===== src/rtl/dmem_access_ctrl_pkg.sv =====
// Shared constants, FSM encoding and store-lane helpers for the MEM-stage data-memory controller.
// Size codes follow the funct3 load/store encoding; funct3[1:0] carries the access size.
package dmem_access_ctrl_pkg;

  localparam int REG_DATA_WIDTH = 32;
  localparam int REG_ADDR_WIDTH = 5;

  localparam logic [2:0] F3_LB  = 3'b000;
  localparam logic [2:0] F3_LH  = 3'b001;
  localparam logic [2:0] F3_LW  = 3'b010;
  localparam logic [2:0] F3_LBU = 3'b100;
  localparam logic [2:0] F3_LHU = 3'b101;

  typedef enum logic {
    IDLE = 1'b0,
    BUSY = 1'b1
  } state_t;

  function automatic logic is_misaligned(input logic [1:0] size, input logic [1:0] off);
    case (size)
      2'b00:   return 1'b0;
      2'b01:   return off[0];
      default: return |off;
    endcase
  endfunction

  function automatic logic [3:0] store_strb(input logic [1:0] size, input logic [1:0] off);
    case (size)
      2'b00:   return 4'b0001 << off;
      2'b01:   return 4'b0011 << off;
      default: return 4'b1111;
    endcase
  endfunction

  function automatic logic [31:0] store_wdata(input logic [1:0] size, input logic [31:0] data);
    case (size)
      2'b00:   return {4{data[7:0]}};
      2'b01:   return {2{data[15:0]}};
      default: return data;
    endcase
  endfunction

endpackage


===== src/rtl/dmem_access_ctrl_if.sv =====
// Data-memory request/acknowledge port: the controller is the master, the memory the slave.
interface dmem_access_ctrl_if;
  import dmem_access_ctrl_pkg::*;

  logic                      mem_req;
  logic                      mem_we;
  logic [REG_DATA_WIDTH-1:0] mem_addr;
  logic [REG_DATA_WIDTH-1:0] mem_wdata;
  logic [3:0]                mem_wstrb;
  logic [REG_DATA_WIDTH-1:0] mem_rdata;
  logic                      mem_ack;

  modport master (
    output mem_req, mem_we, mem_addr, mem_wdata, mem_wstrb,
    input  mem_rdata, mem_ack
  );

  modport slave (
    input  mem_req, mem_we, mem_addr, mem_wdata, mem_wstrb,
    output mem_rdata, mem_ack
  );

endinterface


===== src/rtl/dmem_access_ctrl_load_align.sv =====
// Picks the byte/halfword lane out of a read word and sign- or zero-extends it; purely combinational.
module dmem_access_ctrl_load_align
  import dmem_access_ctrl_pkg::*;
(
  input  logic [31:0] rdata,
  input  logic [1:0]  off,
  input  logic [2:0]  funct3,
  output logic [31:0] data
);

  logic [7:0]  byte_lane;
  logic [15:0] half_lane;

  assign byte_lane = rdata[{off, 3'b000} +: 8];
  assign half_lane = off[1] ? rdata[31:16] : rdata[15:0];

  always_comb begin
    data = rdata;
    case (funct3)
      F3_LB:   data = {{24{byte_lane[7]}}, byte_lane};
      F3_LH:   data = {{16{half_lane[15]}}, half_lane};
      F3_LBU:  data = {24'h0, byte_lane};
      F3_LHU:  data = {16'h0, half_lane};
      default: data = rdata;
    endcase
  end

endmodule


===== src/rtl/dmem_access_ctrl.sv =====
// MEM-stage data-memory controller: issues req/ack accesses, stalls until ack or timeout,
// returns extended load data and flags misaligned and timed-out accesses.
module dmem_access_ctrl
  import dmem_access_ctrl_pkg::*;
#(
  parameter int TIMEOUT_CYCLES = 255
) (
  input  logic                      clk,
  input  logic                      rst,
  input  logic                      Branch_in,
  input  logic                      MemRead_in,
  input  logic                      MemtoReg_in,
  input  logic                      MemWrite_in,
  input  logic                      RegWrite_in,
  input  logic [REG_DATA_WIDTH-1:0] ALU_result_in,
  input  logic                      ALU_zero_in,
  input  logic [REG_DATA_WIDTH-1:0] read_reg_data_2_in,
  input  logic [REG_ADDR_WIDTH-1:0] rd_in,
  input  logic [2:0]                funct3_in,
  dmem_access_ctrl_if.master        mem,
  output logic                      stall,
  output logic                      PCSrc,
  output logic [REG_DATA_WIDTH-1:0] load_data_out,
  output logic [REG_DATA_WIDTH-1:0] ALU_result_out,
  output logic                      RegWrite_out,
  output logic                      MemtoReg_out,
  output logic [REG_ADDR_WIDTH-1:0] rd_out,
  output logic                      misalign_err,
  output logic                      bus_err
);

  // The IDLE request cycle is the first counted cycle, so BUSY gives up one count early.
  localparam logic [7:0] TMO_LAST = 8'(TIMEOUT_CYCLES - 1);

  state_t      state;
  logic [7:0]  tmo_cnt;
  logic [29:0] hold_addr;
  logic [31:0] hold_wdata;
  logic [3:0]  hold_wstrb;
  logic        hold_we;
  logic [2:0]  hold_funct3;
  logic [1:0]  hold_off;

  logic        pending;
  logic        misaligned;
  logic        idle_acc;
  logic        busy;
  logic        timeout;
  logic        complete;
  logic        cur_we;
  logic [1:0]  cur_off;
  logic [2:0]  cur_funct3;
  logic [3:0]  in_wstrb;
  logic [31:0] aligned_data;

  assign pending    = MemRead_in | MemWrite_in;
  assign misaligned = is_misaligned(funct3_in[1:0], ALU_result_in[1:0]);
  assign idle_acc   = ~rst & (state == IDLE) & pending & ~misaligned;
  assign busy       = ~rst & (state == BUSY);
  assign timeout    = busy & ~mem.mem_ack & (tmo_cnt == TMO_LAST);
  assign complete   = (idle_acc | busy) & mem.mem_ack;
  assign in_wstrb   = MemWrite_in ? store_strb(funct3_in[1:0], ALU_result_in[1:0]) : 4'b0000;

  // IDLE drives the port straight from EX/MEM; BUSY replays the captured request.
  assign mem.mem_req   = idle_acc | (busy & ~timeout);
  assign mem.mem_we    = busy ? hold_we : (idle_acc & MemWrite_in);
  assign mem.mem_addr  = busy ? {hold_addr, 2'b00} : {ALU_result_in[31:2], 2'b00};
  assign mem.mem_wdata = busy ? hold_wdata : store_wdata(funct3_in[1:0], read_reg_data_2_in);
  assign mem.mem_wstrb = busy ? hold_wstrb : (idle_acc ? in_wstrb : 4'b0000);

  assign stall = (idle_acc & ~mem.mem_ack) | (busy & ~mem.mem_ack & ~timeout);

  assign cur_we     = busy ? hold_we     : MemWrite_in;
  assign cur_off    = busy ? hold_off    : ALU_result_in[1:0];
  assign cur_funct3 = busy ? hold_funct3 : funct3_in;

  dmem_access_ctrl_load_align u_load_align (
    .rdata  (mem.mem_rdata),
    .off    (cur_off),
    .funct3 (cur_funct3),
    .data   (aligned_data)
  );

  assign load_data_out  = (complete & ~cur_we) ? aligned_data : '0;
  assign misalign_err   = ~rst & (state == IDLE) & pending & misaligned;
  assign RegWrite_out   = RegWrite_in & ~misalign_err & ~timeout;
  assign PCSrc          = Branch_in & ALU_zero_in;
  assign ALU_result_out = ALU_result_in;
  assign MemtoReg_out   = MemtoReg_in;
  assign rd_out         = rd_in;

  always_ff @(posedge clk) begin
    if (rst) begin
      state       <= IDLE;
      tmo_cnt     <= '0;
      hold_addr   <= '0;
      hold_wdata  <= '0;
      hold_wstrb  <= '0;
      hold_we     <= 1'b0;
      hold_funct3 <= '0;
      hold_off    <= '0;
      bus_err     <= 1'b0;
    end else if (state == IDLE) begin
      if (idle_acc && !mem.mem_ack) begin
        state       <= BUSY;
        tmo_cnt     <= '0;
        hold_addr   <= ALU_result_in[31:2];
        hold_wdata  <= store_wdata(funct3_in[1:0], read_reg_data_2_in);
        hold_wstrb  <= in_wstrb;
        hold_we     <= MemWrite_in;
        hold_funct3 <= funct3_in;
        hold_off    <= ALU_result_in[1:0];
      end
    end else begin
      if (mem.mem_ack) begin
        state   <= IDLE;
        tmo_cnt <= '0;
      end else if (timeout) begin
        state   <= IDLE;
        tmo_cnt <= '0;
        bus_err <= 1'b1;
      end else begin
        tmo_cnt <= tmo_cnt + 8'd1;
      end
    end
  end

endmodule


===== src/flat_wrapper.sv =====
// flat-port wrapper written by rule: the top's interface ports become plain ports
module dmem_access_ctrl_flat import dmem_access_ctrl_pkg::*;
#(
  parameter int TIMEOUT_CYCLES = 255
)
  (clk, rst, Branch_in, MemRead_in, MemtoReg_in, MemWrite_in, RegWrite_in, ALU_result_in, ALU_zero_in, read_reg_data_2_in, rd_in, funct3_in, stall, PCSrc, load_data_out, ALU_result_out, RegWrite_out, MemtoReg_out, rd_out, misalign_err, bus_err, mem_mem_req, mem_mem_we, mem_mem_addr, mem_mem_wdata, mem_mem_wstrb, mem_mem_rdata, mem_mem_ack);
  dmem_access_ctrl_if mem_i ();
  input  logic clk;
  input  logic rst;
  input  logic Branch_in;
  input  logic MemRead_in;
  input  logic MemtoReg_in;
  input  logic MemWrite_in;
  input  logic RegWrite_in;
  input  logic [REG_DATA_WIDTH-1:0] ALU_result_in;
  input  logic ALU_zero_in;
  input  logic [REG_DATA_WIDTH-1:0] read_reg_data_2_in;
  input  logic [REG_ADDR_WIDTH-1:0] rd_in;
  input  logic [2:0] funct3_in;
  output logic stall;
  output logic PCSrc;
  output logic [REG_DATA_WIDTH-1:0] load_data_out;
  output logic [REG_DATA_WIDTH-1:0] ALU_result_out;
  output logic RegWrite_out;
  output logic MemtoReg_out;
  output logic [REG_ADDR_WIDTH-1:0] rd_out;
  output logic misalign_err;
  output logic bus_err;
  output wire logic [$bits(mem_i.mem_req)-1:0] mem_mem_req;
  output wire logic [$bits(mem_i.mem_we)-1:0] mem_mem_we;
  output wire logic [$bits(mem_i.mem_addr)-1:0] mem_mem_addr;
  output wire logic [$bits(mem_i.mem_wdata)-1:0] mem_mem_wdata;
  output wire logic [$bits(mem_i.mem_wstrb)-1:0] mem_mem_wstrb;
  input wire logic [$bits(mem_i.mem_rdata)-1:0] mem_mem_rdata;
  input wire logic [$bits(mem_i.mem_ack)-1:0] mem_mem_ack;
  assign mem_mem_req = mem_i.mem_req;
  assign mem_mem_we = mem_i.mem_we;
  assign mem_mem_addr = mem_i.mem_addr;
  assign mem_mem_wdata = mem_i.mem_wdata;
  assign mem_mem_wstrb = mem_i.mem_wstrb;
  assign mem_i.mem_rdata = mem_mem_rdata;
  assign mem_i.mem_ack = mem_mem_ack;
  dmem_access_ctrl #(.TIMEOUT_CYCLES(TIMEOUT_CYCLES)) u_core (.clk(clk), .rst(rst), .Branch_in(Branch_in), .MemRead_in(MemRead_in), .MemtoReg_in(MemtoReg_in), .MemWrite_in(MemWrite_in), .RegWrite_in(RegWrite_in), .ALU_result_in(ALU_result_in), .ALU_zero_in(ALU_zero_in), .read_reg_data_2_in(read_reg_data_2_in), .rd_in(rd_in), .funct3_in(funct3_in), .mem(mem_i), .stall(stall), .PCSrc(PCSrc), .load_data_out(load_data_out), .ALU_result_out(ALU_result_out), .RegWrite_out(RegWrite_out), .MemtoReg_out(MemtoReg_out), .rd_out(rd_out), .misalign_err(misalign_err), .bus_err(bus_err));
endmodule

===== config.mk =====
export PLATFORM = asap7
export DESIGN_NAME = dmem_access_ctrl_flat
export DESIGN_NICKNAME = d
export VERILOG_FILES = /design/src/rtl/dmem_access_ctrl_pkg.sv /design/src/rtl/dmem_access_ctrl_if.sv /design/src/rtl/dmem_access_ctrl_load_align.sv /design/src/rtl/dmem_access_ctrl.sv /design/src/flat_wrapper.sv
export SDC_FILE = /design/constraint.sdc
export NUM_CORES = 1
export LEC_CHECK = 0
export ABC_CLOCK_PERIOD_IN_PS = 390
export BUFFER_PORTS_ARGS = -buffer_cell BUFx3_ASAP7_75t_R
export CAP_MARGIN = 0
export CELL_PAD_IN_SITES_DETAIL_PLACEMENT = 0
export CELL_PAD_IN_SITES_GLOBAL_PLACEMENT = 1
export CORE_MARGIN = 1
export CORE_UTILIZATION = 39
export CORNER = TC
export CTS_BUF_LIST = BUFx2_ASAP7_75t_R BUFx4_ASAP7_75t_R BUFx8_ASAP7_75t_R
export CTS_CLUSTER_SIZE = 40
export DETAILED_ROUTE_END_ITERATION = 7
export PLACE_DENSITY = 0.81
export SYNTH_ARGS = -nofsm -noshare
export SYNTH_HDL_FRONTEND = slang
export SYNTH_SLANG_ARGS = --single-unit

===== constraint.sdc =====
# times in ps, capacitances in fF
create_clock -name clk -period 390 [get_ports clk]
set_input_delay 78 -clock clk [delete_from_list [all_inputs] [get_ports clk]]
set_output_delay 78 -clock clk [all_outputs]
set_load 5 [all_outputs]

==> results of run 1 <==
==> stage by stage <==
step                      util, %  area (sq um)  setup TNS (ps)  hold WS, ps
after floorplan                 -         88.82               0        51.60
after global placement      48.25         107.6          -64.74        53.86
after detailed placement    48.25         107.6          -191.9        53.67
after CTS                   50.10         111.7           -1098        38.74
after global routing        51.71         115.3           -1840        35.55
final                       51.71         115.3           -1423        39.90
==> Yosys cell counts <==
cell      number
XOR2x2         1
AO32x1         6
OA31x2         1
BUFx2         80
AO222x2        5
NAND2x1       99
INVx1         43
OA22x2         1
AOI21x1        4
OR5x1          1
OR3x1          7
AND2x2        35
AO31x2         2
AO33x2         1
AO21x1       123
TIELOx1        1
OAI22x1        3
BUFx12f        6
OA33x2         1
AO211x2        2
OR4x1          4
AND3x4         1
BUFx3         13
DFFHQNx1      82
INVx3          1
NOR2x1        53
NAND2x2        1
OR2x2          3
AND4x1         3
XNOR2x2        1
OAI21x1        7
BUFx6f         7
OR3x2          1
OA211x2       99
OA21x2        51
AND3x1        23
INVx2          1
==> layout make-up <==
cell class,count,area [sq um],area share [%]
Clock inverter,4,0.3353,0.2909
Sequential cell,82,23.91,20.74
Inverter,45,2.012,1.746
Timing Repair Buffer,289,28.84,25.02
Tap cell,110,3.208,2.783
Tie cell,2,0.08748,0.07589
Clock buffer,12,1.137,0.9866
Multi-Input combinational cell,541,55.74,48.36
==> metal layers <==
metal / up-vias / global-route usage (%) / share of wire [%]
M7: - / 0 / 0
M6: 0 / 0.02196 / 0
M5: 2 / 3.081 / 4.9
M4: 139 / 4.052 / 11
M3: 492 / 17.35 / 45
M2: 4056 / 21.35 / 39
M1: 3063 / - / -
==> power by group through the flow <==
stage | Combinational [uW] | Clock (uW) | Sequential (uW)
after detailed placement | 258 | 0 | 285
after floorplan | 187 | 0 | 284
after global routing | 285 | 154 | 276
after global placement | 259 | 0 | 285
final | 274 | 144 | 275
after CTS | 266 | 146 | 274
==> final timing paths <==
check | from | to | slack [ps] | cells past startpoint
setup / recovery | u_core.state$_SDFF_PP0_ | load_data_out[24] | -38 | 8
hold / removal | ALU_result_in[10] | u_core.hold_addr[8]$_SDFFE_PP0P_ | 40 | 2
setup reg to reg | u_core.state$_SDFF_PP0_ | u_core.hold_addr[21]$_SDFFE_PP0P_ | 57 | 8
hold reg to reg | u_core.bus_err$_SDFFE_PP0P_ | u_core.bus_err$_SDFFE_PP0P_ | 53 | 1
==> sequential cells by signal (all words and copies together), names as in the netlist <==
signal and cells:
u_core.hold_addr 30, u_core.hold_wstrb 4, u_core.hold_off 2, u_core.hold_we 1
u_core.bus_err 1, u_core.state 1, u_core.tmo_cnt 8, u_core.hold_wdata 32
u_core.hold_funct3 3
==> kinds of logic after synthesis <==
kind of cell | Yosys count | synth area share (%)
compound gates | 306 | 36.49
xor+xnor | 2 | 0.3613
buf+inv | 151 | 13.04
flops | 82 | 26.93
other cells | 1 | 0.04927
simple gates | 231 | 23.12
==> worst reg2reg max path, stage by stage (launching register included) <==
cell	delay (ps)
DFFHQNx1	57
BUFx6f	24
BUFx3	24
INVx2	9
OR3x1	37
OR3x2	56
BUFx3	56
NAND2x1	27
OA211x2	29
==> repair_timing <==
item,in CTS,in global routing
setup endpoints to repair,84,95
gates cloned,2,2
resized for setup,53,74
pin swaps,4,11
setup buffers,5,1
==> results.cfg, run 1 <==
[status]
status = complete, but fails checks
violations = setup timing

[cts]
cts_max_level = 3
clockRootBuffer = BUFx4
cts_sinks = 82
clkTransAtPathRegs_ps = 30
cts_tree = done
ctsHoldBuffers = 0
cts_buffer_depth = 2
numCtsBuffers = 9
clkLatencyLatePin_ps = 65

[detailed_routing]
routed_wl_um = 2356
m2_length_um = 922
wl_m3_um = 1061
drcViolationCount = 0
final_antenna_net_count = 0
wl_m4_um = 257
wl_per_cell_um = 2.171
dr_total_vias = 7752
drt_iter0_drc = 168
vias_per_cell = 7.145
drtPass1Iterations = 4

[worst_setup_path]
crit_buf_inv = 3
crit_family = compound AO/OA/AOI/OAI gates
crit_type = flip-flop to output port
critPathCaptureType = output port
worst_path_max_delay_cell = DFFHQNx1
cp-start-kind = flip-flop
crit_arrival_ps = 350
path_cells = BUFx6f > BUFx3 > OAI21x1 > AND3x1 > AO211x2 > AND3x4 > OA211x2 > BUFx4f
worstPathMaxFanout = 10
slowest_delay_ps = 56
required_ps = 312

[grt]
grt_max_degree = 77
grt_pass1_vias = 6969
grt_usage_pct = 9.335
overflow = 0
grt_pass1_wl_um = 3517

[timing]
layout_min_cycle_time_ps = 427.6
setup_violations = 56
max_freq_ghz = 2.339
drv_slew = 0
rsz0062_at_grt = true
finalCritPeriodShare_pct = 109.6
tightest_slew_ps = 194.2
hold_viol_final = 0
final.setup_skew_ps = 5.269
max_slew_margin_pct = 39.30
layout_setup_ws_ps = -37.58

[power_and_ir_drop]
intPower_uw = 452.4
power_leakage_uw = 0.1183
peakVddDrop_mv = 1.679
pwr-share-clk_pct = 20.7
report.power.total_uw = 693.2
p_sw_uw = 240.7
power_frac_seq_pct = 39.7
power.density_nw_per_um2 = 6013
swShare_pct = 34.72
p_comb_share_pct = 39.5

[synth]
syn_avg_cell_area_sq_um = 0.1148
netlist_area_sq_um = 88.78
yosysSeqAreaShare_pct = 26.93
synth_top_area_share_pct = 26.93
ys_ff_latch = 82
synth_area_leaders = DFFHQNx1 27%, OA211x2 13%, AO21x1 12%
yosysWarnings = 1
syn_inst = 773
synthDistinctLibCells = 37
synth_top_cell_by_area = DFFHQNx1

[layout]
finalNetCount = 1083
diodes = 0
drive_gt1_share_pct = 56.21
final_cells = 1085
final_common_cell = BUFx3
area_growth_pct = 29.84
fillers = 1215
final_cell_mix = 231 x BUFx3, 122 x AO21x1, 100 x OA211x2, 85 x NAND2x1, 82 x DFFHQNx1

[die]
die_w_um = 17.09
row_count = 55
fp.dieArea_sq_um = 292.0
die_y_um = 17.09
core_sq_um = 222.9
start_util_pct = 39.82
io_pins = 258

[placement]
place_ws_ps = -8.964
hpwlAfterDp_um = 1709
gp_congestion = 0.5661
placedCellCount = 1059
port_buffers = 243

[flow_run]
drv_cap = 0

[min_path]
hold_path.class = input pin to flip-flop
No activity file was read; power rests on OpenSTA's default activity.
==> inputs of run 2 (changes only) <==
--- a/config.mk
+++ b/config.mk
@@ -8,15 +8,13 @@
 export ABC_CLOCK_PERIOD_IN_PS = 390
 export BUFFER_PORTS_ARGS = -buffer_cell BUFx3_ASAP7_75t_R
 export CAP_MARGIN = 0
-export CELL_PAD_IN_SITES_DETAIL_PLACEMENT = 0
-export CELL_PAD_IN_SITES_GLOBAL_PLACEMENT = 1
 export CORE_MARGIN = 1
-export CORE_UTILIZATION = 39
+export CORE_UTILIZATION = 53
 export CORNER = TC
 export CTS_BUF_LIST = BUFx2_ASAP7_75t_R BUFx4_ASAP7_75t_R BUFx8_ASAP7_75t_R
 export CTS_CLUSTER_SIZE = 40
 export DETAILED_ROUTE_END_ITERATION = 7
-export PLACE_DENSITY = 0.81
+export PLACE_DENSITY = 0.82
 export SYNTH_ARGS = -nofsm -noshare
 export SYNTH_HDL_FRONTEND = slang
 export SYNTH_SLANG_ARGS = --single-unit
==> run 2 against run 1 <==
Compared with the run above:
- the run still ends with setup timing unresolved
- cell area grew 2.0%
- first-iteration DRC count grew 13%
- setup slack worse by 14 ps
- hold slack gained 1.4 ps
- register-to-register slack worse by 13 ps
- non-clock buffer count increased by 17
- largest power group is now combinational cells
==> results.cfg, run 2 (synthesis results as in run 1) <==
[layout]
seq_area_sq_um = 23.91
finalNetCount = 1102
largest_register_ffs = 32
final_cells = 1088
regMostFlops = u_core.hold_wdata
final_util_pct = 71.82
drive_gt1_share_pct = 56.04
final_common_cell = BUFx3
final_cell_mix = 249 x BUFx3, 121 x AO21x1, 101 x OA211x2, 98 x NAND2x1, 82 x DFFHQNx1
area_growth_pct = 32.50
multi_input_area_sq_um = 55.16
top_regs = u_core.hold_wdata: 32 flops, u_core.hold_addr: 30 flops, u_core.tmo_cnt: 8 flops
fillers = 859
diodes = 0

[worst_setup_path]
path_cells = BUFx3 > OR3x2 > AND3x2 > OA211x2 > AO21x1 > OA211x2 > BUFx3
worstPathMaxFanout = 8
worst_path_max_delay_cell = DFFHQNx1
crit_arrival_ps = 364
crit_buf_inv = 2
crit_type = flip-flop to output port
r2r_slack_ps = 44
crit_family = compound AO/OA/AOI/OAI gates
cp.depth = 7
rr_worst_depth = 8
slowest_delay_ps = 66
required_ps = 312
critPathCaptureType = output port
cp-start-kind = flip-flop

[timing]
max_freq_ghz = 2.264
layout_setup_ws_ps = -51.67
finalCritPeriodShare_pct = 113.2
setup_violations = 73
max_slew_margin_pct = 40.03
rsz0062_at_grt = true
tightest_slew_ps = 191.9
final.setup_skew_ps = 3.853
layout_min_cycle_time_ps = 441.7
drv_slew = 0
hold_viol_final = 0

[cts]
cts_tree = done
clkTransAtPathRegs_ps = 28
cts_max_level = 3
cts_buffer_depth = 2
cts_sinks = 82
clockRootBuffer = BUFx4
clkLatencyLatePin_ps = 65
ctsHoldBuffers = 0
numCtsBuffers = 9

[flow_run]
drv_cap = 0

[detailed_routing]
wl_m4_um = 297
vias_per_cell = 7.460
m2_length_um = 878
routed_wl_um = 2363
drtPass1Iterations = 4
drt_iter0_drc = 190
wl_per_cell_um = 2.172
drcViolationCount = 0
final_antenna_net_count = 0
dr_total_vias = 8116
wl_m3_um = 1076

[die]
io_pins = 258
row_count = 47
die_w_um = 14.94
core_sq_um = 163.8
start_util_pct = 54.21
fp.dieArea_sq_um = 223.3
die_y_um = 14.94

[grt]
grt_pass1_vias = 7116
overflow = 0
grt_usage_pct = 11.66
grt_pass1_wl_um = 3458
grt_max_degree = 77

[power_and_ir_drop]
p_comb_share_pct = 40.0
swShare_pct = 34.99
pwr-share-clk_pct = 20.6
p_sw_uw = 244.5
intPower_uw = 454.1
peakVddDrop_mv = 2.606
power.density_nw_per_um2 = 5940
power_leakage_uw = 0.1263
power_frac_seq_pct = 39.4

[placement]
gp_congestion = 0.5578
hpwlAfterDp_um = 1632
placedCellCount = 1042
port_buffers = 243

[status]
violations = setup timing
status = complete, but fails checks

[min_path]
hold_depth = 2
hold_path.class = input pin to flip-flop
run 2: changes by cell type in the layout (fill, tap and decap cells not counted), sizes merged:
cell,before,now
AND3,25,26
BUF,301,316
CKINVDC,0,1
INV,49,50
OA211,100,101
run 2: per-stage QoR:
step	hold slack (ps)	setup slack, ps	area [sq um]	setup TNS, ps	total power (uW)
2_1_floorplan	51.60	19.74	88.82	0	471.4
3_3_place_gp	54.17	0.2539	107.0	0	541.4
3_5_place_dp	54.02	-2.469	107.0	-27.74	542.2
4_1_cts	39.84	-48.51	110.7	-2029	682.9
5_1_grt	37.15	-61.91	117.6	-2715	717.0
6_report	41.26	-51.67	117.6	-1918	698.8
run 2: worst paths after layout:
path,from,endpoint
worst min-delay path,ALU_result_in[3],u_core.hold_addr[1]$_SDFFE_PP0P_
worst max register to register,u_core.state$_SDFF_PP0_,u_core.hold_wdata[23]$_SDFFE_PP0P_
worst min register to register,u_core.bus_err$_SDFFE_PP0P_,u_core.bus_err$_SDFFE_PP0P_
worst max-delay path,u_core.state$_SDFF_PP0_,load_data_out[20]
run 2: worst reg2reg max path, delay by kind of cell (launching register included):
family | cells | stage delay (ps)
simple gates | 3 | 136
buf+inv | 4 | 104
flops | 1 | 67
compound gates | 1 | 29
run 2: area by class of cell:
class	instances	share of cell area [%]
Tap cell	94	2.330
Clock buffer	10	0.8428
Inverter	45	1.723
Tie cell	2	0.07437
Sequential cell	82	20.33
Clock inverter	6	0.5949
Multi-Input combinational cell	543	46.89
Timing Repair Buffer	306	27.22
run 2: power groups by stage:
stage	sequential, uW	clock (uW)	combinational (uW)
floorplan	284	0	187
global placement	285	0	256
detailed placement	285	0	257
CTS	275	145	264
global route	276	152	289
finish	276	144	279
run 2: repair_timing:
| item | 4_1_cts | 5_1_grt |
|---|---|---|
| gates cloned | 3 | 16 |
| pin swaps | 10 | 21 |
| setup buffers | 8 | 3 |
| hold endpoints to repair | 0 | 0 |
| endpoints found under the setup margin | 100 | 85 |
| resized for setup | 25 | 110 |
run 2: routing by layer:
layer,vias up,track usage [%],part of all wire [%]
M1,3106,-,-
M3,630,20.78,46
M5,0,4.054,4.7
M2,4240,26.88,37
M7,-,0,0
M6,0,0,0
M4,140,5.651,13
